## src/rtl/dac_wave_gen.sv

```systemverilog
// Waveform sample source for the DAC7611 serializer: phase accumulator, five waveform
// shapes, and a valid/ready output stage. Define WAVE_SINE_EN to build the sine LUT.
module dac_wave_gen #(
  parameter int DIV = 300
) (
  input  logic        clk,
  input  logic        reset,
  input  logic        enable,
  input  logic [2:0]  wave_sel,
  input  logic [7:0]  step,
  input  logic [11:0] dc_level,
  output logic [11:0] sample,
  output logic        sample_valid,
  input  logic        sample_ready,
  output logic [7:0]  overrun_cnt
);

  localparam int CW = 10;
  localparam logic [CW-1:0] CNT_MAX = CW'(DIV - 1);

  logic [CW-1:0] cnt_q, cnt_d;
  logic [7:0]    phase_q, phase_d;
  logic [2:0]    active_sel_q, active_sel_d;
  logic [11:0]   sample_q, sample_d;
  logic          valid_q, valid_d;
  logic [7:0]    overrun_q, overrun_d;

  logic          tick;
  logic [7:0]    phase_next;
  logic [6:0]    tri_t;
  logic [11:0]   sine_val;
  logic [11:0]   wave_val;

`ifdef WAVE_SINE_EN
  logic [5:0]  sine_idx;
  logic [10:0] sine_q;

  // Quarter-wave table; the other three quadrants come from index and level mirroring.
  always_comb begin
    sine_idx = phase_q[6] ? ~phase_q[5:0] : phase_q[5:0];
    sine_q   = 11'd0;
    case (sine_idx)
      6'd0:  sine_q = 11'd25;   6'd1:  sine_q = 11'd75;   6'd2:  sine_q = 11'd126;  6'd3:  sine_q = 11'd176;
      6'd4:  sine_q = 11'd226;  6'd5:  sine_q = 11'd275;  6'd6:  sine_q = 11'd325;  6'd7:  sine_q = 11'd375;
      6'd8:  sine_q = 11'd424;  6'd9:  sine_q = 11'd473;  6'd10: sine_q = 11'd522;  6'd11: sine_q = 11'd570;
      6'd12: sine_q = 11'd618;  6'd13: sine_q = 11'd666;  6'd14: sine_q = 11'd713;  6'd15: sine_q = 11'd760;
      6'd16: sine_q = 11'd807;  6'd17: sine_q = 11'd852;  6'd18: sine_q = 11'd898;  6'd19: sine_q = 11'd943;
      6'd20: sine_q = 11'd987;  6'd21: sine_q = 11'd1031; 6'd22: sine_q = 11'd1074; 6'd23: sine_q = 11'd1116;
      6'd24: sine_q = 11'd1158; 6'd25: sine_q = 11'd1199; 6'd26: sine_q = 11'd1239; 6'd27: sine_q = 11'd1279;
      6'd28: sine_q = 11'd1318; 6'd29: sine_q = 11'd1356; 6'd30: sine_q = 11'd1393; 6'd31: sine_q = 11'd1430;
      6'd32: sine_q = 11'd1465; 6'd33: sine_q = 11'd1500; 6'd34: sine_q = 11'd1533; 6'd35: sine_q = 11'd1566;
      6'd36: sine_q = 11'd1598; 6'd37: sine_q = 11'd1629; 6'd38: sine_q = 11'd1659; 6'd39: sine_q = 11'd1688;
      6'd40: sine_q = 11'd1716; 6'd41: sine_q = 11'd1743; 6'd42: sine_q = 11'd1769; 6'd43: sine_q = 11'd1793;
      6'd44: sine_q = 11'd1817; 6'd45: sine_q = 11'd1840; 6'd46: sine_q = 11'd1861; 6'd47: sine_q = 11'd1881;
      6'd48: sine_q = 11'd1901; 6'd49: sine_q = 11'd1919; 6'd50: sine_q = 11'd1936; 6'd51: sine_q = 11'd1951;
      6'd52: sine_q = 11'd1966; 6'd53: sine_q = 11'd1979; 6'd54: sine_q = 11'd1992; 6'd55: sine_q = 11'd2003;
      6'd56: sine_q = 11'd2012; 6'd57: sine_q = 11'd2021; 6'd58: sine_q = 11'd2028; 6'd59: sine_q = 11'd2035;
      6'd60: sine_q = 11'd2039; 6'd61: sine_q = 11'd2043; 6'd62: sine_q = 11'd2046; 6'd63: sine_q = 11'd2047;
      default: sine_q = 11'd0;
    endcase
    sine_val = phase_q[7] ? (12'd2047 - {1'b0, sine_q}) : (12'd2048 + {1'b0, sine_q});
  end
`else
  always_comb sine_val = 12'd2048;
`endif

  always_comb begin
    tri_t    = phase_q[7] ? ~phase_q[6:0] : phase_q[6:0];
    wave_val = dc_level;
    case (active_sel_q)
      3'd1:    wave_val = phase_q[7] ? 12'd0 : 12'd4095;
      3'd2:    wave_val = {phase_q, phase_q[7:4]};
      3'd3:    wave_val = {tri_t, tri_t[6:2]};
      3'd4:    wave_val = sine_val;
      default: wave_val = dc_level;
    endcase
  end

  always_comb begin
    cnt_d        = cnt_q;
    phase_d      = phase_q;
    active_sel_d = active_sel_q;
    sample_d     = sample_q;
    valid_d      = valid_q;
    overrun_d    = overrun_q;
    phase_next   = phase_q + step;
    tick         = enable && (cnt_q == CNT_MAX);

    if (!enable) begin
      cnt_d        = '0;
      active_sel_d = wave_sel;
    end else if (tick) begin
      cnt_d = '0;
    end else begin
      cnt_d = cnt_q + CW'(1);
    end

    if (valid_q && sample_ready) valid_d = 1'b0;

    // A tick coinciding with acceptance reloads, so only a still-blocked sample is an overrun.
    if (tick) begin
      phase_d = phase_next;
      if (phase_next < phase_q) active_sel_d = wave_sel;
      if (valid_q && !sample_ready) begin
        if (overrun_q != 8'hFF) overrun_d = overrun_q + 8'd1;
      end else begin
        sample_d = wave_val;
        valid_d  = 1'b1;
      end
    end
  end

  always_ff @(posedge clk or posedge reset) begin
    if (reset) begin
      cnt_q        <= '0;
      phase_q      <= '0;
      active_sel_q <= '0;
      sample_q     <= '0;
      valid_q      <= 1'b0;
      overrun_q    <= '0;
    end else begin
      cnt_q        <= cnt_d;
      phase_q      <= phase_d;
      active_sel_q <= active_sel_d;
      sample_q     <= sample_d;
      valid_q      <= valid_d;
      overrun_q    <= overrun_d;
    end
  end

  assign sample       = sample_q;
  assign sample_valid = valid_q;
  assign overrun_cnt  = overrun_q;

endmodule

```

## config.mk

```make
export PLATFORM = asap7
export DESIGN_NAME = dac_wave_gen
export DESIGN_NICKNAME = d
export VERILOG_FILES = /design/src/rtl/dac_wave_gen.sv
export SDC_FILE = /design/constraint.sdc
export NUM_CORES = 1
export LEC_CHECK = 0
export BUFFER_PORTS_ARGS = -buffer_cell BUFx2_ASAP7_75t_R
export CAP_MARGIN = 20
export CORE_AREA = 1 1 13.5 13.7
export CORNER = TC
export DETAILED_ROUTE_END_ITERATION = 8
export DIE_AREA = 0 0 14.5 14.7
export GPL_TIMING_DRIVEN = 1
export PLACE_DENSITY = 0.54
export SYNTH_ARGS = -nofsm -noshare
export SYNTH_HDL_FRONTEND = slang
export SYNTH_SLANG_ARGS = --single-unit
```

## constraint.sdc

```tcl
# times in ps, capacitances in fF
create_clock -name clk -period 400 [get_ports clk]
set_input_delay 0 -clock clk [delete_from_list [all_inputs] [get_ports clk]]
set_output_delay 0 -clock clk [all_outputs]
set_load 2 [all_outputs]
```

==> qor.yml, run 1 <==
cp-start-kind: "flop"
h-tree-depth: 2
synth-seq-area-share_pct: 37.6
fp.dieW_um: 14.5
grt_usage_pct: 5.13
yosys_warnings: 1
min_from: "step[2]"
hold_path.class: "in -> reg"
period_needed_ps: 380
ir_drop_v: 0.00162
gp_congestion: 0.528
cts_made_buffers: 5
critPathMaxStageDelay_ps: 65
synth_ff_type: "DFFASRHQNx1"
hold_path_depth: 4
place_area_um2: 50.0
clockBufferDepth: 2
finalWirelength_um: 871
crit_required_ps: 445
io_pins: 48
cts_root_buffer: "BUFx4"
fin_nets: 466
syn_area_um2: 42.4
drt_iter0_drc: 81
worst_pin_slew_ps: 124
worst-setup-path-type: "reg -> reg"
die_area_um2: 213
area_growth_syn_to_layout_pct: 26.8
drc: 0
cpMaxStageDelayCell: "DFFASRHQNx1"
ff2ff_setup_slack_ps: 20
clkPwrFrac_pct: 29.2
hold_viol_final: 0
netlist_instances: 309
path_cells: "OR2x2 > FAx1 > NOR2x1 > AO221x1 > AO222x2 > NAND2x1 > AOI221x1 > OAI21x1 > AO21x1 > BUFx2"
avgSynthCellArea_um2: 0.137
fin_crit_sh_pct: 94.9
slew_violations: 0
run_status: "finished, final reports clean"
slew_headroom_pct: 61.2
swShare_pct: 34.1
via_per_inst: 6.02
vias: 3199
path_clk_slew_ps: 27
maxCapViolations: 0
drtPass1Iterations: 3
drive_gt1_share_pct: 45.3
cts_tree: "built"
rsz0062_at_grt: "false"
layout_setup_ws_ps: 20.3
p_per_area_mw_per_mm2: 5260
dpl.hpwl_um: 665
grt_overflow: 0
seqPwrFrac_pct: 38.4
rr_worst_depth: 10
io_buffers: 47
grt_pass1_wl_um: 1410
dp_slack_ps: 42.9
core-area_um2: 155
postCtsResizedCells: 0
start_util_pct: 27.4
fin_worst_skew_ps: 4.06
wl_per_cell_um: 1.64
clkLatencyLatePin_ps: 59
p_int_uw: 186
r2r_start: "phase_q[0]$_DFFE_PP0P_"
synth_seq_cells: 42
die_h_um: 14.7
antennaDiodeCount: 0
end_kind: "flop"
hold_end: "phase_q[2]$_DFFE_PP0P_"
core.rowCount: 46
cts.sinks: 42
antenna_left: 0
finalInstanceArea_um2: 53.7
grt_max_degree: 32
cp_max_fo: 4
combPwrFrac_pct: 32.4
fin_tns_setup_ps: 0
net-switching-power_uw: 96.2
total_power_uw: 283
async_flop_share_pct: 100
fmax_mhz: 2630
setup_violations: 0
yosys.cell_types.count: 34
grt_pass1_vias: 3019
arrival_ps: 424
p_leak_nw: 37.7
timing.rr.end: "active_sel_q[2]$_DFF_PP0_"
critical path, delay by kind of cell, from the launching register on:
family	cells	cell delay (ps)
buffers and inverters	1	18
adders and majority gates	1	41
and+or+nand+nor	3	67
DFF	1	65
AOI/OAI and AO/OA	5	173
power by group through the flow:
| stage | Sequential, mW | Clock (mW) | Combinational, mW |
|---|---|---|---|
| floorplan | 0.109 | 0 | 0.0718 |
| global placement | 0.111 | 0 | 0.0847 |
| detailed placement | 0.112 | 0 | 0.0850 |
| CTS | 0.109 | 0.0847 | 0.0914 |
| global route | 0.109 | 0.0887 | 0.0968 |
| finish | 0.109 | 0.0824 | 0.0916 |
cells in the final DEF (no fill, tap or decap), types with 4 or more instances in the layout:
cell         synthesis  routed
AND2x2              14      14
AND3x1              11      11
AO21x1              10      10
AO221x1              5       5
AO22x1              12      12
BUFx2               13      86
BUFx3                0       9
BUFx4                0       5
DFFASRHQNx1         42      42
INVx1               43      43
MAJx2                4       4
NAND2x1             31      31
NOR2x1               8       8
OA211x2              8       8
OA21x2              29      29
OAI21x1              5       5
OR2x2                9       9
OR3x1               14      14
TIEHIx1              1      42
XNOR2x2             18      18
XOR2x2               7       7
routing by layer:
metal	wire length (um)	vias up	track usage (%)	part of all wire (%)
M1	-	1258	-	-
M6	0	0	0	0
M5	28	0	1.85	3.2
M3	422	126	10.1	48
M7	0	-	0	0
M4	59	27	1.84	6.8
M2	360	1788	11.3	41
metrics by stage:
step           instances  hold slack (ps)  util [%]
2_1_floorplan        350             1.63         -
3_3_place_gp         484             25.3      32.3
3_5_place_dp         484             25.4      32.3
4_1_cts              528           0.0872      34.5
5_1_grt              531             1.07      34.7
6_report             531             2.45      34.7
cell type report:
type	count	area (um^2)
sequential	42	15.9
clock inverter	2	0.190
clock buffer	6	0.714
multi-input combinational	209	23.4
tap	92	2.68
tie	42	1.84
timing repair buffer	95	7.06
inverter	43	1.88
fill	776	101
Yosys cell counts (all sizes together) (2+ instances only):
cell type,instances,area share [%]
AO211,2,1.1
NOR2,8,1.7
AOI21,2,0.55
XOR2,7,2.6
NAND2,31,6.4
OR3,14,2.9
AO22,12,3.7
AO221,5,1.7
AND2,14,2.9
AO32,2,0.55
OR4,2,0.48
AND3,11,2.3
OA21,29,7.0
BUF,14,2.6
XNOR2,20,7.6
OAI21,5,1.4
AOI22,3,1.0
OR5,2,0.55
OA22,3,1.0
MAJ,4,1.2
AO21,10,2.1
OR2,9,1.9
OA211,8,2.2
INV,43,4.4
DFFASRHQN,42,38
how the worst max path moves through the flow:
stage	startpoint	end	slack, ps
finish	phase_q[0]$_DFFE_PP0P_	active_sel_q[2]$_DFF_PP0_	20
global route	phase_q[0]$_DFFE_PP0P_	active_sel_q[2]$_DFF_PP0_	11
CTS	phase_q[0]$_DFFE_PP0P_	active_sel_q[1]$_DFF_PP0_	23
detailed placement	phase_q[0]$_DFFE_PP0P_	active_sel_q[2]$_DFF_PP0_	43
global placement	phase_q[0]$_DFFE_PP0P_	active_sel_q[2]$_DFF_PP0_	50
floorplan	phase_q[0]$_DFFE_PP0P_	active_sel_q[0]$_DFF_PP0_	33
state kept, by name (all words and copies together), names as in the netlist:
| register | count |
|---|---|
| sample | 12 |
| cnt_q | 10 |
| overrun_cnt | 8 |
| phase_q | 8 |
| active_sel_q | 3 |
| sample_valid | 1 |
cells by family (layout without fill, tap and decap cells):
kind of cell / count (synthesis) / in the layout / synth area share (%)
XOR/XNOR: 27 / 27 / 10.3
flip-flops: 42 / 42 / 37.6
other: 1 / 42 / 0.103
buffers and inverters: 57 / 146 / 7.02
AND/OR/NAND/NOR: 92 / 92 / 19.3
adder cells (fa/ha/maj): 5 / 5 / 1.72
AO/OA/AOI/OAI: 85 / 85 / 24.0
repair_timing:
| item | 4_1_cts | 5_1_grt |
|---|---|---|
| hold buffers | 36 | 3 |
| setup buffers | 0 | 0 |
| endpoints found under the hold margin | 39 | 3 |
Power figures use the tool's default switching activity.
==> run 2, diff against run 1 <==
--- a/config.mk
+++ b/config.mk
@@ -5,12 +5,13 @@
 export SDC_FILE = /design/constraint.sdc
 export NUM_CORES = 1
 export LEC_CHECK = 0
+export ABC_AREA = 1
 export BUFFER_PORTS_ARGS = -buffer_cell BUFx2_ASAP7_75t_R
 export CAP_MARGIN = 20
-export CORE_AREA = 1 1 13.5 13.7
+export CORE_AREA = 1 1 14.2 14.4
 export CORNER = TC
 export DETAILED_ROUTE_END_ITERATION = 8
-export DIE_AREA = 0 0 14.5 14.7
+export DIE_AREA = 0 0 15.2 15.4
 export GPL_TIMING_DRIVEN = 1
 export PLACE_DENSITY = 0.54
 export SYNTH_ARGS = -nofsm -noshare
==> run 2 against run 1 <==
Net effect: the flow now finishes with violations (hold timing); global-route usage decreased by 0.060 points; maximum frequency increased by 5.5%; critical endpoint unchanged; highest routed layer unchanged; area after synthesis increased by 13%; final cell count increased by 7.7%; worst hold slack got worse by 3.0 ps; sequential cell count unchanged; non-clock buffer count decreased by 20; cell area increased by 7.2%; combinational power decreased by 46%; critical path depth increased by 2; largest cell class unchanged; clock skew increased by 0.094 ps.
==> qor.yml, run 2 <==
run_status: "finished, violations left"
violations: "hold timing"
grt_overflow: 0
largest_reg_flops: 12
synth-seq-area-share_pct: 33.4
antennaDiodeCount: 0
cp-start-kind: "flop"
seqPwrFrac_pct: 39.2
yosysMostFrequentCell: "INVx1"
slew_headroom_pct: 44.0
worst_pin_slew_ps: 179
p_per_area_mw_per_mm2: 3860
netlist_instances: 360
wl_m2_um: 372
fin_worst_skew_ps: 4.15
wl_m4_um: 60
synth_common_cells: "INVx1 (52), NAND2x1 (49), DFFASRHQNx1 (42), NOR2x1 (24), XOR2x2 (22)"
grt_pass1_vias: 3327
cts_tree: "built"
cts_made_buffers: 5
synth_seq_cells: 42
async_flop_share_pct: 100
syn_area_um2: 47.7
drtPass1Iterations: 4
grt_pass1_wl_um: 1560
die_h_um: 15.4
final_cell_mix: "BUFx2 (74), INVx1 (52), NAND2x1 (49), DFFASRHQNx1 (42), TIEHIx1 (42)"
cts.sinks: 42
vias: 3352
dp_slack_ps: 56.5
antenna_left: 0
hold_viol_final: 1
maxCapViolations: 0
gp_congestion: 0.544
post-synth-top-area-fraction_pct: 33.4
end_kind: "flop"
yosys.cell_types.count: 42
hold_path.class: "in -> reg"
swShare_pct: 32.9
path_clk_slew_ps: 26
grt_max_degree: 24
avgSynthCellArea_um2: 0.133
area_growth_syn_to_layout_pct: 20.7
cts_root_buffer: "BUFx4"
io_buffers: 47
setup_violations: 0
final_common_cell: "BUFx2"
postCtsResizedCells: 0
cp_max_fo: 4
fp.dieW_um: 15.2
combPwrFrac_pct: 22.2
dpl.hpwl_um: 768
core.rowCount: 49
p_int_uw: 149
top_layer_used: "M5"
wl_per_cell_um: 1.63
slew_violations: 0
grt_usage_pct: 5.07
fmax_mhz: 2780
net-switching-power_uw: 73.2
clkLatencyLatePin_ps: 58
crit_required_ps: 442
arrival_ps: 401
core-area_um2: 174
fin_crit_sh_pct: 89.9
synth_ff_type: "DFFASRHQNx1"
h-tree-depth: 2
die_area_um2: 234
via_per_inst: 5.86
drc: 0
whs_ps: -0.526
fin_nets: 501
rsz0062_at_grt: "false"
fin_tns_setup_ps: 0
ir_drop_v: 0.00145
drt_iter0_drc: 75
yosys_warnings: 1
yosys.area.top_type: "DFFASRHQNx1"
finalWirelength_um: 934
io_pins: 48
clkPwrFrac_pct: 38.5
p_leak_nw: 45.3
clockBufferDepth: 2
total_power_uw: 222
synth_area_leaders: "DFFASRHQNx1 (33%), NAND2x1 (9.0%), XOR2x2 (7.4%), OAI21x1 (4.9%), INVx1 (4.8%)"
layout_setup_ws_ps: 40.3
period_needed_ps: 360
start_util_pct: 27.5
wl_m3_um: 460
worst-setup-path-type: "reg -> reg"
drive_gt1_share_pct: 33.8
-- run 2: path summary, 6_finish.rpt --
check	start	endpoint	slack, ps	depth (start not counted)
worst max-delay path	phase_q[0]$_DFFE_PP0P_	active_sel_q[2]$_DFF_PP0_	40	12
worst min-delay path	enable	cnt_q[4]$_DFF_PP0_	-0.5	3
worst max register to register	phase_q[0]$_DFFE_PP0P_	active_sel_q[2]$_DFF_PP0_	40	12
worst min register to register	overrun_cnt[3]$_DFFE_PP0P_	overrun_cnt[3]$_DFFE_PP0P_	59	1
max in group asynchronous	reset	cnt_q[3]$_DFF_PP0_	278	5
min in group asynchronous	reset	sample[5]$_DFFE_PP0P_	14	4
-- run 2: what timing repair did --
item,in CTS,in global routing
hold endpoints to repair,39,0
setup buffers,0,0
hold buffers,27,0
-- run 2: cell type report --
type	instances	area [um^2]
Clock buffer	7	0.889
Clock inverter	1	0.0875
Fill cell	851	116
Inverter	62	2.97
Multi-Input combinational cell	245	27.6
Sequential cell	42	15.9
Tap cell	98	2.86
Tie cell	42	1.84
Timing Repair Buffer	75	5.48
-- run 2: stage by stage --
stage	cell area, um^2	utilization [%]	hold slack [ps]	cells
finish	57.6	33.2	-0.526	572
global route	57.6	33.2	0.614	572
CTS	57.6	33.2	0.317	572
detailed placement	54.7	31.5	24.3	537
global placement	54.7	31.5	24.9	537
floorplan	49.5	-	2.52	401
-- run 2: cell families after synthesis --
kind of cell / Yosys count / synth area share, %
xor+xnor: 27 / 9.10
buf+inv: 72 / 8.77
compound gates: 82 / 19.3
flops: 42 / 33.4
fa+ha+maj: 1 / 0.428
other cells: 1 / 0.0917
simple gates: 135 / 29.0
-- run 2: metal layers --
metal / global-route usage (%) / vias up
M7: 0 / -
M2: 11.1 / 1860
M3: 10.2 / 116
M6: 0 / 0
M4: 1.58 / 36
M1: - / 1340
M5: 1.84 / 0
-- run 2: power groups by stage --
stage | clock, mW | sequential, mW | combinational [mW]
floorplan | 0 | 0.0900 | 0.0356
finish | 0.0857 | 0.0873 | 0.0495
detailed placement | 0 | 0.0901 | 0.0455
global placement | 0 | 0.0900 | 0.0453
global route | 0.0915 | 0.0874 | 0.0525
CTS | 0.0875 | 0.0873 | 0.0497
-- run 2: worst max-delay path, stage by stage (launching register included) --
cell         delay (ps)
DFFASRHQNx1          80
INVx1                33
NAND2x1              18
FAx1                 32
INVx1                25
NOR3x1               20
OAI21x1              19
NAND2x1              26
INVx1                16
NOR3x1               26
OAI21x1              14
BUFx2                23
NAND2x2              11
==> run 3, diff against run 2 <==
==> constraint.sdc (replaced) <==
# times in ps, capacitances in fF
create_clock -name clk -period 400 [get_ports clk]
set_input_delay 60 -clock clk [delete_from_list [all_inputs] [get_ports clk]]
set_output_delay 60 -clock clk [all_outputs]
set_load 2 [all_outputs]
==> run 3 against run 2 <==
Net effect: the flow now finishes without violations; wire length decreased by 1.3%; first-iteration DRC count fell by 15%; setup slack improved by 14 ps; count of clock-buffer cells in the layout fell by 1; non-clock buffer count shrank 27; sequential power barely moved; clock skew is 0.52 ps lower; worst hold slack gained 20 ps; power decreased by 7.3%; via count down 5.2%; largest power group unchanged.
==> qor.yml, run 3 (synthesized netlist as in run 2, its figures left out) <==
run_status: "finished, final reports clean"
start_util_pct: 27.5
arrival_ps: 386
slew_headroom_pct: 58.0
fin_crit_sh_pct: 86.4
fin_worst_skew_ps: 3.64
dp_slack_ps: 58.7
antennaDiodeCount: 0
fin_cells: 544
multi_input_area_um2: 27.6
area_growth_syn_to_layout_pct: 16.2
whs_ps: 19.8
final_util_pct: 31.9
period_needed_ps: 346
layout_setup_ws_ps: 54.4
seq_area_um2: 15.9
io_pins: 48
grt_pass1_vias: 3087
top_layer_used: "M5"
slew_violations: 0
largest_reg_flops: 12
worst-setup-path-type: "reg -> reg"
cts.sinks: 42
wl_m4_um: 54
cts_tree: "built"
postCtsResizedCells: 0
h-tree-depth: 2
hold_path.class: "in -> reg"
wl_per_cell_um: 1.69
cp-start-kind: "flop"
clkLatencyLatePin_ps: 58
fmax_mhz: 2890
min_from: "wave_sel[1]"
p_per_area_mw_per_mm2: 3720
dpl.hpwl_um: 753
drc: 0
place_area_um2: 54.7
hold_end: "active_sel_q[1]$_DFF_PP0_"
vias: 3179
via_per_inst: 5.84
fin_nets: 474
drive_gt1_share_pct: 29.6
ff2ff_setup_slack_ps: 54
hold_viol_final: 0
wl_m2_um: 381
grt_usage_pct: 4.98
cts_root_buffer: "BUFx4"
grt_pass1_wl_um: 1510
cts_made_buffers: 5
rsz0062_at_grt: "false"
core.rowCount: 49
final_cell_mix: "INVx1 (52), NAND2x1 (49), BUFx2 (47), DFFASRHQNx1 (42), TIEHIx1 (42)"
io_buffers: 47
crit_required_ps: 440
antenna_left: 0
finalInstanceArea_um2: 55.4
cp_max_fo: 4
timing.rr.end: "active_sel_q[0]$_DFF_PP0_"
core-area_um2: 174
drt_iter0_drc: 64
p_leak_nw: 43.0
clockBufferDepth: 2
hold_buffers: 0
post-cts-setup-buffer-count: 0
drtPass1Iterations: 3
setup_violations: 0
fin_tns_setup_ps: 0
wl_m3_um: 448
ir_drop_v: 0.00131
die_area_um2: 234
hold_path_depth: 3
grt_max_degree: 43
finalWirelength_um: 922
total_power_uw: 206
placed_cells: 537
worst_pin_slew_ps: 134
grt_overflow: 0
rr_worst_depth: 11
die_h_um: 15.4
path_clk_slew_ps: 25
fillCellCount: 856
fp.dieW_um: 15.2
gp_congestion: 0.547
final_common_cell: "INVx1"
r2r_start: "phase_q[0]$_DFFE_PP0P_"
maxCapViolations: 0
end_kind: "flop"
run 3: cell types whose count changed in the layout (fill, tap and decap cells not counted), sizes merged:
cell / change
BUF: -28
run 3: area by class of cell:
cell class / count / area share [%]
Tap cell: 98 / 5.16
Timing Repair Buffer: 48 / 6.34
Inverter: 62 / 5.37
Sequential cell: 42 / 28.7
Clock buffer: 6 / 1.24
Clock inverter: 1 / 0.132
Multi-Input combinational cell: 245 / 49.7
Tie cell: 42 / 3.31
run 3: critical path, stage by stage (launching register included):
cell and delay (ps):
DFFASRHQNx1 80, INVx1 34, NAND2x1 18, FAx1 32, INVx1 26, NOR3x1 20
OAI21x1 18, NAND2x1 26, INVx1 16, NOR3x1 25, OAI21x1 18, NAND2x2 15
run 3: worst max-delay path by stage:
stage	start	end	depth (start not counted)
final	phase_q[0]$_DFFE_PP0P_	active_sel_q[0]$_DFF_PP0_	11
after global routing	phase_q[0]$_DFFE_PP0P_	active_sel_q[1]$_DFF_PP0_	11
after CTS	phase_q[0]$_DFFE_PP0P_	active_sel_q[0]$_DFF_PP0_	11
after detailed placement	phase_q[0]$_DFFE_PP0P_	active_sel_q[0]$_DFF_PP0_	11
after global placement	phase_q[0]$_DFFE_PP0P_	active_sel_q[0]$_DFF_PP0_	11
after floorplan	phase_q[0]$_DFFE_PP0P_	active_sel_q[0]$_DFF_PP0_	11
run 3: metal layers:
metal / GRT usage [%] / vias up
M1: - / 1285
M2: 11.2 / 1753
M3: 9.83 / 106
M4: 1.53 / 35
M5: 1.77 / 0
M6: 0 / 0
M7: 0 / -
run 3: power by group:
group	total (mW)	internal, mW	switching [mW]
Combinational	0.0453	0.0179	0.0274
Sequential	0.0873	0.0854	0.00189
Clock	0.0736	0.0321	0.0415
